--- config.mk ---
export PLATFORM = asap7
export DESIGN_NAME = spi_frame_sequencer
export DESIGN_NICKNAME = d
export VERILOG_FILES = /design/src/rtl/spi_frame_sequencer.sv
export SDC_FILE = /design/constraint.sdc
export NUM_CORES = 1
export LEC_CHECK = 0
export BUFFER_PORTS_ARGS = -buffer_cell BUFx2_ASAP7_75t_R
export CAP_MARGIN = 20
export CORE_MARGIN = 1
export CORE_UTILIZATION = 40
export CORNER = BC
export CTS_CLUSTER_DIAMETER = 30
export DETAILED_ROUTE_END_ITERATION = 10
export HOLD_SLACK_MARGIN = 15.0
export MAX_ROUTING_LAYER = M5
export PLACE_DENSITY = 0.56
export SLEW_MARGIN = 0
export SYNTH_ARGS = -nofsm -noshare
export SYNTH_HDL_FRONTEND = slang
export SYNTH_SLANG_ARGS = --single-unit
--- constraint.sdc ---
# times in ps, capacitances in fF
create_clock -name sys_clk -period 300 [get_ports sys_clk]
set_input_delay 30 -clock sys_clk [delete_from_list [all_inputs] [get_ports sys_clk]]
set_output_delay 30 -clock sys_clk [all_outputs]
set_load 0.5 [all_outputs]
--- src/rtl/spi_frame_sequencer.sv ---
// SPI master that streams a 16 x 16-bit configuration image as one 256-bit frame,
// framed by idle lead and gap intervals, optionally repeating continuously.
module spi_frame_sequencer #(
  parameter int CLK_DIV      = 1,
  parameter int LEAD_PERIODS = 4,
  parameter int GAP_PERIODS  = 10
) (
  input  logic        sys_clk,
  input  logic        rst,
  input  logic        wr_en,
  input  logic [3:0]  wr_addr,
  input  logic [15:0] wr_data,
  output logic        wr_ack,
  input  logic        start,
  input  logic        cont,
  output logic        busy,
  output logic        done,
  output logic        spi_en,
  output logic        spi_clk_out,
  output logic        spi_in
);

  typedef enum logic [1:0] {IDLE, LEAD, SHIFT, GAP} state_t;

  localparam logic [7:0] PHASE_LAST = 8'(CLK_DIV - 1);
  localparam logic [7:0] LEAD_LAST  = 8'(LEAD_PERIODS - 1);
  localparam logic [7:0] GAP_LAST   = 8'(GAP_PERIODS - 1);
  localparam logic [7:0] BIT_LAST   = 8'd255;

  logic [15:0] image_reg [16];

  state_t      state_reg, state_next;
  logic [7:0]  phase_reg, phase_next;
  logic        sclk_reg, sclk_next;
  // Period count in LEAD/GAP, flat bit index in SHIFT.
  logic [7:0]  cnt_reg, cnt_next;
  logic        period_end;
  logic        done_next;
  logic        wr_accept;

  logic        wr_ack_reg, busy_reg, done_reg, spi_en_reg, spi_clk_reg, spi_in_reg;

  assign wr_accept = wr_en && (state_reg == IDLE);

  always_ff @(posedge sys_clk) begin
    if (!rst && wr_accept) begin
      image_reg[wr_addr] <= wr_data;
    end
  end

  always_comb begin
    state_next = state_reg;
    phase_next = phase_reg;
    sclk_next  = sclk_reg;
    cnt_next   = cnt_reg;
    period_end = 1'b0;
    done_next  = 1'b0;

    if (state_reg != IDLE) begin
      if (phase_reg == PHASE_LAST) begin
        phase_next = 8'd0;
        sclk_next  = ~sclk_reg;
        // A period closes on the falling edge of the internal clock.
        period_end = sclk_reg;
      end else begin
        phase_next = phase_reg + 8'd1;
      end
    end

    case (state_reg)
      IDLE: begin
        phase_next = 8'd0;
        sclk_next  = 1'b0;
        cnt_next   = 8'd0;
        if (start) begin
          state_next = LEAD;
        end
      end
      LEAD: begin
        if (period_end) begin
          if (cnt_reg == LEAD_LAST) begin
            state_next = SHIFT;
            cnt_next   = 8'd0;
          end else begin
            cnt_next = cnt_reg + 8'd1;
          end
        end
      end
      SHIFT: begin
        if (period_end) begin
          if (cnt_reg == BIT_LAST) begin
            state_next = GAP;
            cnt_next   = 8'd0;
          end else begin
            cnt_next = cnt_reg + 8'd1;
          end
        end
      end
      GAP: begin
        if (period_end) begin
          if (cnt_reg == GAP_LAST) begin
            cnt_next = 8'd0;
            if (cont) begin
              state_next = SHIFT;
            end else begin
              state_next = IDLE;
              done_next  = 1'b1;
            end
          end else begin
            cnt_next = cnt_reg + 8'd1;
          end
        end
      end
      default: state_next = IDLE;
    endcase
  end

  always_ff @(posedge sys_clk) begin
    if (rst) begin
      state_reg   <= IDLE;
      phase_reg   <= 8'd0;
      sclk_reg    <= 1'b0;
      cnt_reg     <= 8'd0;
      wr_ack_reg  <= 1'b0;
      busy_reg    <= 1'b0;
      done_reg    <= 1'b0;
      spi_en_reg  <= 1'b1;
      spi_clk_reg <= 1'b0;
      spi_in_reg  <= 1'b0;
    end else begin
      state_reg   <= state_next;
      phase_reg   <= phase_next;
      sclk_reg    <= sclk_next;
      cnt_reg     <= cnt_next;
      wr_ack_reg  <= wr_accept;
      busy_reg    <= (state_next != IDLE);
      done_reg    <= done_next;
      spi_en_reg  <= (state_next != SHIFT);
      spi_clk_reg <= (state_next == SHIFT) && sclk_next;
      // MSB of each word goes first, hence the inverted nibble.
      spi_in_reg  <= (state_next == SHIFT) && image_reg[cnt_next[7:4]][~cnt_next[3:0]];
    end
  end

  assign wr_ack      = wr_ack_reg;
  assign busy        = busy_reg;
  assign done        = done_reg;
  assign spi_en      = spi_en_reg;
  assign spi_clk_out = spi_clk_reg;
  assign spi_in      = spi_in_reg;

endmodule

* Word level (Yosys, flattened, before mapping) *
Memories as Yosys holds them, arrays and structs flattened.
Cells that the tools add are included.

word-level totals
  bits in writable memories = 256
  flip-flop bits (word level) = 25
  memories kept = 1
  bits of input ports = 25
  output and inout port bits = 6
  logic and storage cells = 65

operators by class
  reduce and logical (&&, ||, !) cells = 11
  magnitude comparators = 1
  equal/unequal tests = 8
  add/sub/neg operators = 2
  muxes and demuxes = 27
  bitwise logic cells = 5

memories
  name       words  width  read ports  clocked after memory_dff  write ports  line  RTL
  image_reg  16     16     1           0                         1            30    logic [15:0] image_reg [16];

operator list
  kind                 number
  $mux 8               7
  $pmux 8 s4           1
  $add 8x1->8 const B  2
  $mux 2               8
  $mux 1               9
  $eq 8x2->1 const B   1
  $eq 8x4->1 const B   1
  $eq 8x8->1 const B   1
  $logic_not 8->1      1
  $pmux 2 s4           1
  $eq 2x2->1 const B   3
  $lt 4x5->1 const B   1
  $bmux 1 s4           1
  $logic_and 1x1->1    4
  $not 1->1            4
  $not 4->4            1
  $reduce_bool 2->1    2
  $reduce_or 4->1      1
  $eq 2x1->1 const B   1
  $logic_not 2->1      1
  $ne 2x2->1 const B   1
  $reduce_or 2->1      1
  $logic_not 1->1      1

* Longest topological paths before layout *
Gate-level depths: netlist of run 1.

  depth in word-level cells = 9
  mapped depth = 13
  gate-level depth less buffers = 10

* Worst setup path before layout of run 1 *
OpenSTA, ideal clock, no wires.

  path type = reg2reg
  start = reg phase_reg[0]
  end = reg spi_in_reg (netlist: spi_in)
  clock period less this slack = 333.0 ps
  data required time = 284.9 ps
  arrival = 318.0 ps
  stages on the path, launching flop included = 13
  buffers on the path = 2
  slack = -33.0 ps
  library setup time = 15.1 ps
  path through = DFFHQNx1 AND4x2 AND5x2 XNOR2x2 BUFx3 BUFx3 AO21x1 AO21x1 OA211x2 OR4x1 OA211x2 AOI211x1 AO22x2

on the way
  longest elaborated chain between the ends = 9
  elaborated cells on any way between the ends = 17
  those cells by class = eq/ne (1); mux (12); bitwise (1); reduce/logical (2); memory (1)

ends and longest elaborated chain
  element                                     line         RTL
  start, declared                             33           logic [7:0] phase_reg, phase_next;
  start signal, assigned                      132          phase_reg <= phase_next;
  $logic_not 8->1 *                           60           if (phase_reg == PHASE_LAST) begin
  $mux 1 *                                    60
  $mux 1 *                                    59           if (state_reg != IDLE) begin
  $mux 8 (on tied branches)                   100, 80, 90
  $pmux 8 s4                                  70           case (state_reg)
  $mem_v2 16x16 or $not 4->4 (tied branches)  -
  $bmux 1 s4                                  141          spi_in_reg <= (state_next == SHIFT) && image_reg[cnt_next[7:4]][~cnt_next[3:0]];
  $mux 1 (implied by the code)                141
  $logic_and 1x1->1 *                         141
  end signal, assigned                        141
  end, declared                               41           logic wr_ack_reg, busy_reg, done_reg, spi_en_reg, spi_clk_reg, spi_in_reg;

Every way passes the cells marked *; elsewhere a longest branch is shown, timed or not. The select of a mux whose other input is x is not followed.
A chain may end at the register's enable or synchronous reset.

* Final worst setup path of run 1 *
  start = reg phase_reg[3]
  end = reg spi_in_reg (netlist: spi_in)

The elaborated chain is that of the path after synthesis.

==> impl_metrics.toml, run 1 <==
[sta]
max_freq_mhz = 3070
relSlewSlack_pct = 78.7
setup_ws_ps = -25.6
rsz0062_at_grt = "true"
period_minus_slack_ps = 326
skew_ps = 4.96
setup_viol = 1
worst_pin_slew_ps = 68.2
fin_tns_setup_ps = -25.6
hold_ws_ps = 19.2
slew_violations = 0
hold_viol = 0
post-route-period-util_pct = 109

[yosys]
syn_nets = 1497
syn_area_per_cell_um2 = 0.131
yosys_warnings = 1
netlist_instances = 1472
async_reset_ff_share_pct = 0
synth_cell_types = 43
netlist_area_um2 = 192
ys_seq_area_share_pct = 42.6
ys_ff_latch = 281
ys.flop_type = "DFFHQNx1"

[cts]
cts_tree = "done"
cts.path.max_buffers = 3
numCtsBuffers = 17
clk_pin_slew_ps = 14
cts_num_sinks = 281
insertion_delay_ps = 66
root_buffer = "BUFx8"
htree_num_levels = 1

[detailed_routing]
drt-m2-wl_um = 2110
routedWlPerCell_um = 2.66
vias = 13600
drt_pass1_iterations = 4
drcViolationCount = 0
drt_wl_total_um = 4670
wl_m4_um = 338
drtIter0Drc = 288
top_layer_used = "M5"
viasPerCell = 7.71
dr_wl_m3_um = 2160
postRouteAntennaNets = 0

[grt]
grt_pass1_wl_um = 6970
grt_pass1_vias = 12200
track_usage_pct = 12.7
overflow = 0
grt_max_degree = 34

[setup_path]
path_class = "flop to flop"
arrival_ps = 381
critPathRequiredTime_ps = 355
crit_fanout = 18
start_kind = "flop"
end_kind = "flop"

[layout]
final_common_cell = "AO21x1"
insertedDiodeCount = 0
area_growth_pct = 11.6
largest_reg_flops = 256
fin_nets = 1613
final_cell_mix = "366 x AO21x1, 280 x DFFHQNx1, 266 x NOR2x1"
num-fill-cells = 2352
final_layout_size_suffix_gt1_share_pct = 26.0

[pwr]
ir_drop_uv = 9740
p_leak_nw = 142
cellPowerDensity_nw_per_um2 = 19000

[run_status]
status = "finished, violations left"
violations = "negative setup slack"

[die]
coreArea_um2 = 472
start_util_pct = 40.7
num_rows = 80
die_h_um = 23.9
ioPinCount = 31
die_area_um2 = 572
die_w_um = 23.9

[run]
cap_violations = 0

[placed_design]
gp_congestion = 0.642
io_buffers = 30
post-dp-hpwl_um = 3180

[worst_hold_path]
worstHoldPathType = "input port to flop"
-- stage by stage --
stage / setup slack (ps) / power (mW) / area (um^2) / util, % / cells
2_1_floorplan: -19.0 / 2.93 / 193 / - / 1472
3_3_place_gp: -30.4 / 3.02 / 204 / 43.1 / 1671
3_5_place_dp: -30.1 / 3.02 / 204 / 43.1 / 1671
6_report: -25.6 / 4.09 / 215 / 45.4 / 1758
4_1_cts: -23.3 / 4.10 / 215 / 45.4 / 1758
5_1_grt: -31.4 / 4.19 / 215 / 45.4 / 1758
-- critical path, stage by stage, from the launching register on --
cell	delay (ps)
DFFHQNx1	41
AND4x2	29
AND5x2	29
XNOR2x2	39
BUFx6f	22
AND3x1	19
OR3x1	20
OA211x2	25
OR4x1	31
OAI21x1	13
AO211x2	21
AO22x2	16
-- where the power goes --
part	total, mW	internal [mW]	leakage, nW	switching (mW)
Combinational	0.839	0.526	94.7	0.312
Clock	1.09	0.582	6.24	0.510
Sequential	2.16	1.93	41.0	0.228
-- area by class of cell --
type | count | area (um^2) | area share (%)
Multi-Input combinational cell | 1043 | 100 | 46.6
Clock inverter | 2 | 0.146 | 0.0679
Timing Repair Buffer | 220 | 20.4 | 9.52
Inverter | 25 | 1.09 | 0.509
Clock buffer | 27 | 6.36 | 2.96
Sequential cell | 281 | 82.0 | 38.2
Tap cell | 160 | 4.67 | 2.17
-- logic make-up after synthesis --
logic type / Yosys count / synth area share, %
and+or+nand+nor: 519 / 24.2
AOI/OAI and AO/OA: 514 / 27.0
DFF: 281 / 42.6
xor gates and xnor gates: 9 / 0.751
buffers and inverters: 149 / 5.45
-- metal layers --
layer,global-route usage (%),up-vias
M2,25.4,7596
M3,19.0,588
M1,-,5330
M5,1.36,0
M4,1.63,40
M6,-,0
M7,-,-
-- final timing paths --
path	slack, ps	start	depth (start not counted)	to
max	-26	phase_reg[3]	11	spi_in
min	19	wr_addr[1]	4	image_reg[7][1]
max reg2reg	-26	phase_reg[3]	11	spi_in
min reg2reg	49	image_reg[3][13]	2	image_reg[3][13]
-- cell usage after synthesis, drive strengths merged, types with 3 or more instances --
| cell | instances | area share, % |
|---|---|---|
| AO21 | 366 | 17 |
| DFFHQN | 281 | 43 |
| NOR2 | 266 | 12 |
| BUF | 124 | 4.9 |
| AND3 | 91 | 4.1 |
| AND2 | 55 | 2.6 |
| OR3 | 39 | 1.8 |
| OA21 | 36 | 1.9 |
| NAND2 | 35 | 1.7 |
| OA211 | 35 | 2.1 |
| INV | 25 | 0.57 |
| AOI211 | 19 | 1.7 |
| AO221 | 13 | 0.99 |
| OR4 | 13 | 0.69 |
| OR2 | 8 | 0.36 |
| OAI21 | 7 | 0.42 |
| AND4 | 6 | 0.33 |
| AOI21 | 6 | 0.36 |
| XNOR2 | 6 | 0.50 |
| AO32 | 5 | 0.30 |
| OAI22 | 5 | 0.38 |
| AO31 | 4 | 0.49 |
| AO211 | 3 | 0.36 |
| AOI22 | 3 | 0.23 |
| XOR2 | 3 | 0.25 |
-- what timing repair did --
item                       4_1_cts  5_1_grt
setup buffers                    6        0
gates cloned                     1        0
pin swaps                       10        2
hold buffers                    51        0
gates resized for setup          6        0
setup endpoints to repair        1        1
hold endpoints to repair       269        0
Note: power is estimated with default switching activity, not from simulation.
==> run 2, diff against run 1 <==
Settings changed: CORE_ASPECT_RATIO set to 0.5, CORE_UTILIZATION 40 to 55, PLACE_DENSITY 0.56 to 0.73.
==> run 2 against run 1 <==
Against the previous run: the flow still finishes with violations (negative setup slack); flip-flop and latch count is the same; clock skew grew 1.5 ps; non-clock buffer count is the same; die area shrank 24%; largest cell class unchanged; largest power group unchanged.
==> impl_metrics.toml, run 2 (synthesis results as in run 1) <==
[run_status]
status = "finished, violations left"
violations = "negative setup slack"

[layout]
final_common_cell = "AO21x1"
fin_nets = 1610
largest_reg_flops = 256
insertedDiodeCount = 0
fin_area_um2 = 214
final_cell_mix = "365 x AO21x1, 281 x DFFHQNx1, 265 x NOR2x1"
final_cells = 1714
final_layout_size_suffix_gt1_share_pct = 25.9
postLayoutCoreUtil_pct = 62.5
area_growth_pct = 11.2

[die]
die_area_um2 = 433
die_h_um = 15.2
start_util_pct = 56.2
ioPinCount = 31
coreArea_um2 = 342
die_w_um = 28.4
num_rows = 48

[detailed_routing]
drt_wl_total_um = 4650
viasPerCell = 8.24
drt-m2-wl_um = 1790
drtIter0Drc = 401
wl_m4_um = 655
drcViolationCount = 0
drt_pass1_iterations = 5
routedWlPerCell_um = 2.71
postRouteAntennaNets = 0
dr_wl_m3_um = 2150
vias = 14100

[worst_hold_path]
holdPathStages = 3
hold-path-endpoint = "image_reg[3][13]"
worstHoldPathType = "input port to flop"
worstHoldStart = "wr_data[13]"

[pwr]
ir_drop_uv = 6390
totalPowerFinal_mw = 4.03
p_leak_nw = 144
cellPowerDensity_nw_per_um2 = 18900

[sta]
hold_ws_ps = 15.5
period_minus_slack_ps = 328
skew_ps = 6.47
fin_tns_setup_ps = -28.4
relSlewSlack_pct = 51.2
max_freq_mhz = 3050
setup_viol = 1
post-route-period-util_pct = 109
setup_ws_ps = -28.4
worst_pin_slew_ps = 156
slew_violations = 0
hold_viol = 0
rsz0062_at_grt = "true"

[cts]
cts_num_sinks = 281
htree_num_levels = 1
numCtsBuffers = 14
clk_pin_slew_ps = 16
cts.path.max_buffers = 3
insertion_delay_ps = 66
root_buffer = "BUFx8"
cts_tree = "done"

[setup_path]
path_class = "flop to flop"
critPathSlowestCell = "DFFHQNx1"
crit_fanout = 13
path_common_cell = "AO211x2"
critPathMaxStageDelay_ps = 40
worstRegToRegCells = 12
start_kind = "flop"
path_delay_family = "compound AO/OA/AOI/OAI gates"
path_cells = "AND4x2 > AND5x2 > XNOR2x2 > BUFx6f > AND2x6 > BUFx12f > AO211x2 > AO33x2 > OA31x2 > AO211x2 > AOI211x1 > AO22x2"
end_kind = "flop"
rr_startpoint = "phase_reg[1]"
r2r_end = "spi_in"
worst-r2r-setup-slack_ps = -28
arrival_ps = 384
path_buf_inv = 2
critPathRequiredTime_ps = 356

[grt]
grt_pass1_vias = 12500
overflow = 0
track_usage_pct = 16.6
grt_max_degree = 52
grt_pass1_wl_um = 6970

[placed_design]
gp_congestion = 0.668
io_buffers = 30
placed_cells = 1627
post-dp-hpwl_um = 3140
dpl-instance-area_um2 = 202
dp_slack_ps = -31.0

[run]
cap_violations = 0
## run 2: changes by cell type in the layout (fill, tap and decap cells not counted), moves of 2 or more
cell	change
BUFx24	+2
BUFx12f	+3
BUFx2	-8
BUFx16f	-2
BUFx6f	+2
BUFx12	-2
## run 2: worst max path at each step
stage	startpoint	to	slack, ps	depth (start not counted)
2_1_floorplan	phase_reg[0]	spi_in	-19	12
3_3_place_gp	cnt_reg[3]	spi_in	-28	11
3_5_place_dp	cnt_reg[3]	spi_in	-31	11
4_1_cts	cnt_reg[3]	spi_in	-20	12
5_1_grt	phase_reg[7]	spi_in	-33	12
6_report	phase_reg[1]	spi_in	-28	12
## run 2: report_power, final
group / switching [mW] / internal, mW / total (mW)
Combinational: 0.314 / 0.523 / 0.837
Sequential: 0.236 / 1.93 / 2.16
Clock: 0.491 / 0.545 / 1.04
## run 2: repair_timing
item / CTS / global route
gates resized for setup: 17 / 6
setup buffers: 11 / 4
pin swaps: 12 / 10
endpoints found under the hold margin: 268 / 0
endpoints found under the setup margin: 1 / 1
hold buffers: 44 / 0
cloned: 2 / 2
## run 2: layout make-up
cell class,instances,area [um^2]
well taps,121,3.53
clock buffers,22,5.82
multi-input cells,1043,100
clock inverters,2,0.146
flip-flops and latches,281,81.9
repair buffers,220,21.2
inverters,25,1.09
fillers,1771,128
## run 2: tightest hold or removal path, cell delays in order
cell and delay, ps:
BUFx2 11, BUFx2 26, AO21x1 22
## run 2: layer usage
layer | share of wire, % | vias to the layer above | global-route usage (%)
M1 | - | 5322 | -
M2 | 38 | 7721 | 32.2
M3 | 46 | 997 | 25.3
M4 | 14 | 77 | 3.64
M5 | 1.2 | 0 | 0.952
M6 | 0 | 0 | -
M7 | 0 | - | -
==> run 3, diff against run 2 <==
==> constraint.sdc (replaced) <==
# times in ps, capacitances in fF
create_clock -name sys_clk -period 300 [get_ports sys_clk]
set_input_delay 60 -clock sys_clk [delete_from_list [all_inputs] [get_ports sys_clk]]
set_output_delay 60 -clock sys_clk [all_outputs]
set_load 0.5 [all_outputs]
==> run 3 against run 2 <==
Against the previous run: the run still ends with negative setup slack unresolved; critical endpoint unchanged; critical path depth increased by 2; largest cell class unchanged; final cell count is 1.8% lower; first-iteration DRC count is 2.2% lower.
==> impl_metrics.toml, run 3 (synthesis results as in run 1) <==
[run_status]
status = "finished, violations left"
violations = "negative setup slack"

[setup_path]
path_class = "flop to flop"
arrival_ps = 389
critPathRequiredTime_ps = 361
timing.critical_path.from = "cnt_reg[0]"
rr_startpoint = "cnt_reg[0]"
worstRegToRegCells = 14
end_kind = "flop"
start_kind = "flop"
crit_fanout = 8

[pwr]
p_int_mw = 2.96
ir_drop_uv = 7670
pwr-share-comb_pct = 20.7
p_sw_mw = 1.04
cellPowerDensity_nw_per_um2 = 18800
clkPwrFrac_pct = 25.1
switching_share_pct = 26.0
p_seq_share_pct = 54.1
p_leak_nw = 144

[cts]
cts_tree = "done"
cts.path.max_buffers = 3
clk_pin_slew_ps = 18
cts_num_sinks = 281
numCtsBuffers = 14
insertion_delay_ps = 67
htree_num_levels = 1
root_buffer = "BUFx8"

[die]
die_area_um2 = 433
die_w_um = 28.4
ioPinCount = 31
num_rows = 48
start_util_pct = 56.2
coreArea_um2 = 342
die_h_um = 15.2

[worst_hold_path]
worstHoldStart = "wr_en"
holdPathStages = 2
worstHoldPathType = "input port to flop"

[detailed_routing]
drtIter0Drc = 392
vias = 13900
viasPerCell = 8.25
drcViolationCount = 0
postRouteAntennaNets = 0
drt_pass1_iterations = 6
routedWlPerCell_um = 2.74
drt_wl_total_um = 4610

[sta]
setup_ws_ps = -27.6
hold_viol = 0
relSlewSlack_pct = 69.5
rsz0062_at_grt = "true"
skew_ps = 6.94
slew_violations = 0
max_freq_mhz = 3050
setup_viol = 1
worst_pin_slew_ps = 97.5
period_minus_slack_ps = 328
post-route-period-util_pct = 109

[layout]
largest_reg_flops = 256
area_growth_pct = 10.2
insertedDiodeCount = 0
final_common_cell = "AO21x1"
final_layout_size_suffix_gt1_share_pct = 24.3
postLayoutCoreUtil_pct = 61.9
fin_nets = 1580
num-fill-cells = 1721
final_cell_mix = "365 x AO21x1, 281 x DFFHQNx1, 265 x NOR2x1"
fin_area_um2 = 212

[placed_design]
dpl-instance-area_um2 = 203
post-dp-hpwl_um = 3160
io_buffers = 30
gp_congestion = 0.674

[grt]
track_usage_pct = 16.4
overflow = 0
grt_pass1_vias = 12200
grt_max_degree = 54
grt_pass1_wl_um = 6840

[run]
cap_violations = 0
[run 3: cell count changes in the layout (fill, tap and decap cells not counted)]
cell / before / now
BUFx12f: 3 / 4
AND2x4: 3 / 2
BUFx2: 77 / 35
BUFx24: 2 / 1
BUFx3: 98 / 103
BUFx4f: 5 / 6
AND2x2: 52 / 53
BUFx12: 1 / 2
NAND2x1: 32 / 33
BUFx6f: 41 / 44
[run 3: power groups by stage]
stage / Sequential [mW] / Combinational (mW) / Clock, mW
after global routing: 2.18 / 0.863 / 1.04
after detailed placement: 2.21 / 0.817 / 0
after floorplan: 2.18 / 0.747 / 0
after global placement: 2.20 / 0.807 / 0
final: 2.16 / 0.828 / 1.00
after CTS: 2.16 / 0.823 / 1.00
[run 3: layout make-up]
cell class	count	area, um^2	share of cell area [%]
inverters	25	1.09	0.516
well taps	121	3.53	1.67
flip-flops and latches	281	81.9	38.7
repair buffers	189	19.5	9.21
multi-input cells	1044	100	47.3
clock inverters	2	0.146	0.0688
clock buffers	21	5.50	2.59
[run 3: worst max-delay path: stages, from the launching register on]
cell and delay, ps:
DFFHQNx1 43, BUFx3 19, NOR2x2 8, AND5x2 32
XNOR2x2 34, NAND2x2 17, BUFx3 18, BUFx6f 15
BUFx3 18, AO21x1 14, OA21x2 16, AOI22x1 9
AO221x1 28, OA221x2 26, AO22x2 18
[run 3: metal layers]
layer | track usage, % | routed length [um]
M3 | 24.7 | 2120
M5 | 1.22 | 62
M4 | 3.80 | 693
M2 | 31.7 | 1730
M7 | - | 0
M6 | - | 0
[run 3: path summary, 6_finish.rpt]
check / endpoint / slack (ps)
worst min register to register: image_reg[9][10] / 49
worst max register to register: spi_in / -28
worst max-delay path: spi_in / -28
worst min-delay path: wr_ack / 16
[run 3: stage by stage]
step	power (mW)	cells	worst slack, ps	setup TNS, ps	hold WS, ps
floorplan	2.93	1472	-19.0	-19.0	45.5
global route	4.08	1683	-31.7	-31.7	15.1
global placement	3.01	1641	-22.2	-22.2	47.2
detailed placement	3.02	1641	-23.7	-23.7	47.8
finish	3.99	1683	-27.6	-27.6	16.1
CTS	3.99	1683	-16.3	-16.3	16.5
[run 3: timing repair]
| action | in CTS | in global routing |
|---|---|---|
| hold endpoints to repair | 4 | 0 |
| endpoints found under the setup margin | 1 | 1 |
| pin swaps | 18 | 3 |
| gates resized for setup | 26 | 0 |
| hold buffers | 2 | 0 |
| gates cloned | 4 | 0 |
| setup buffers | 13 | 0 |
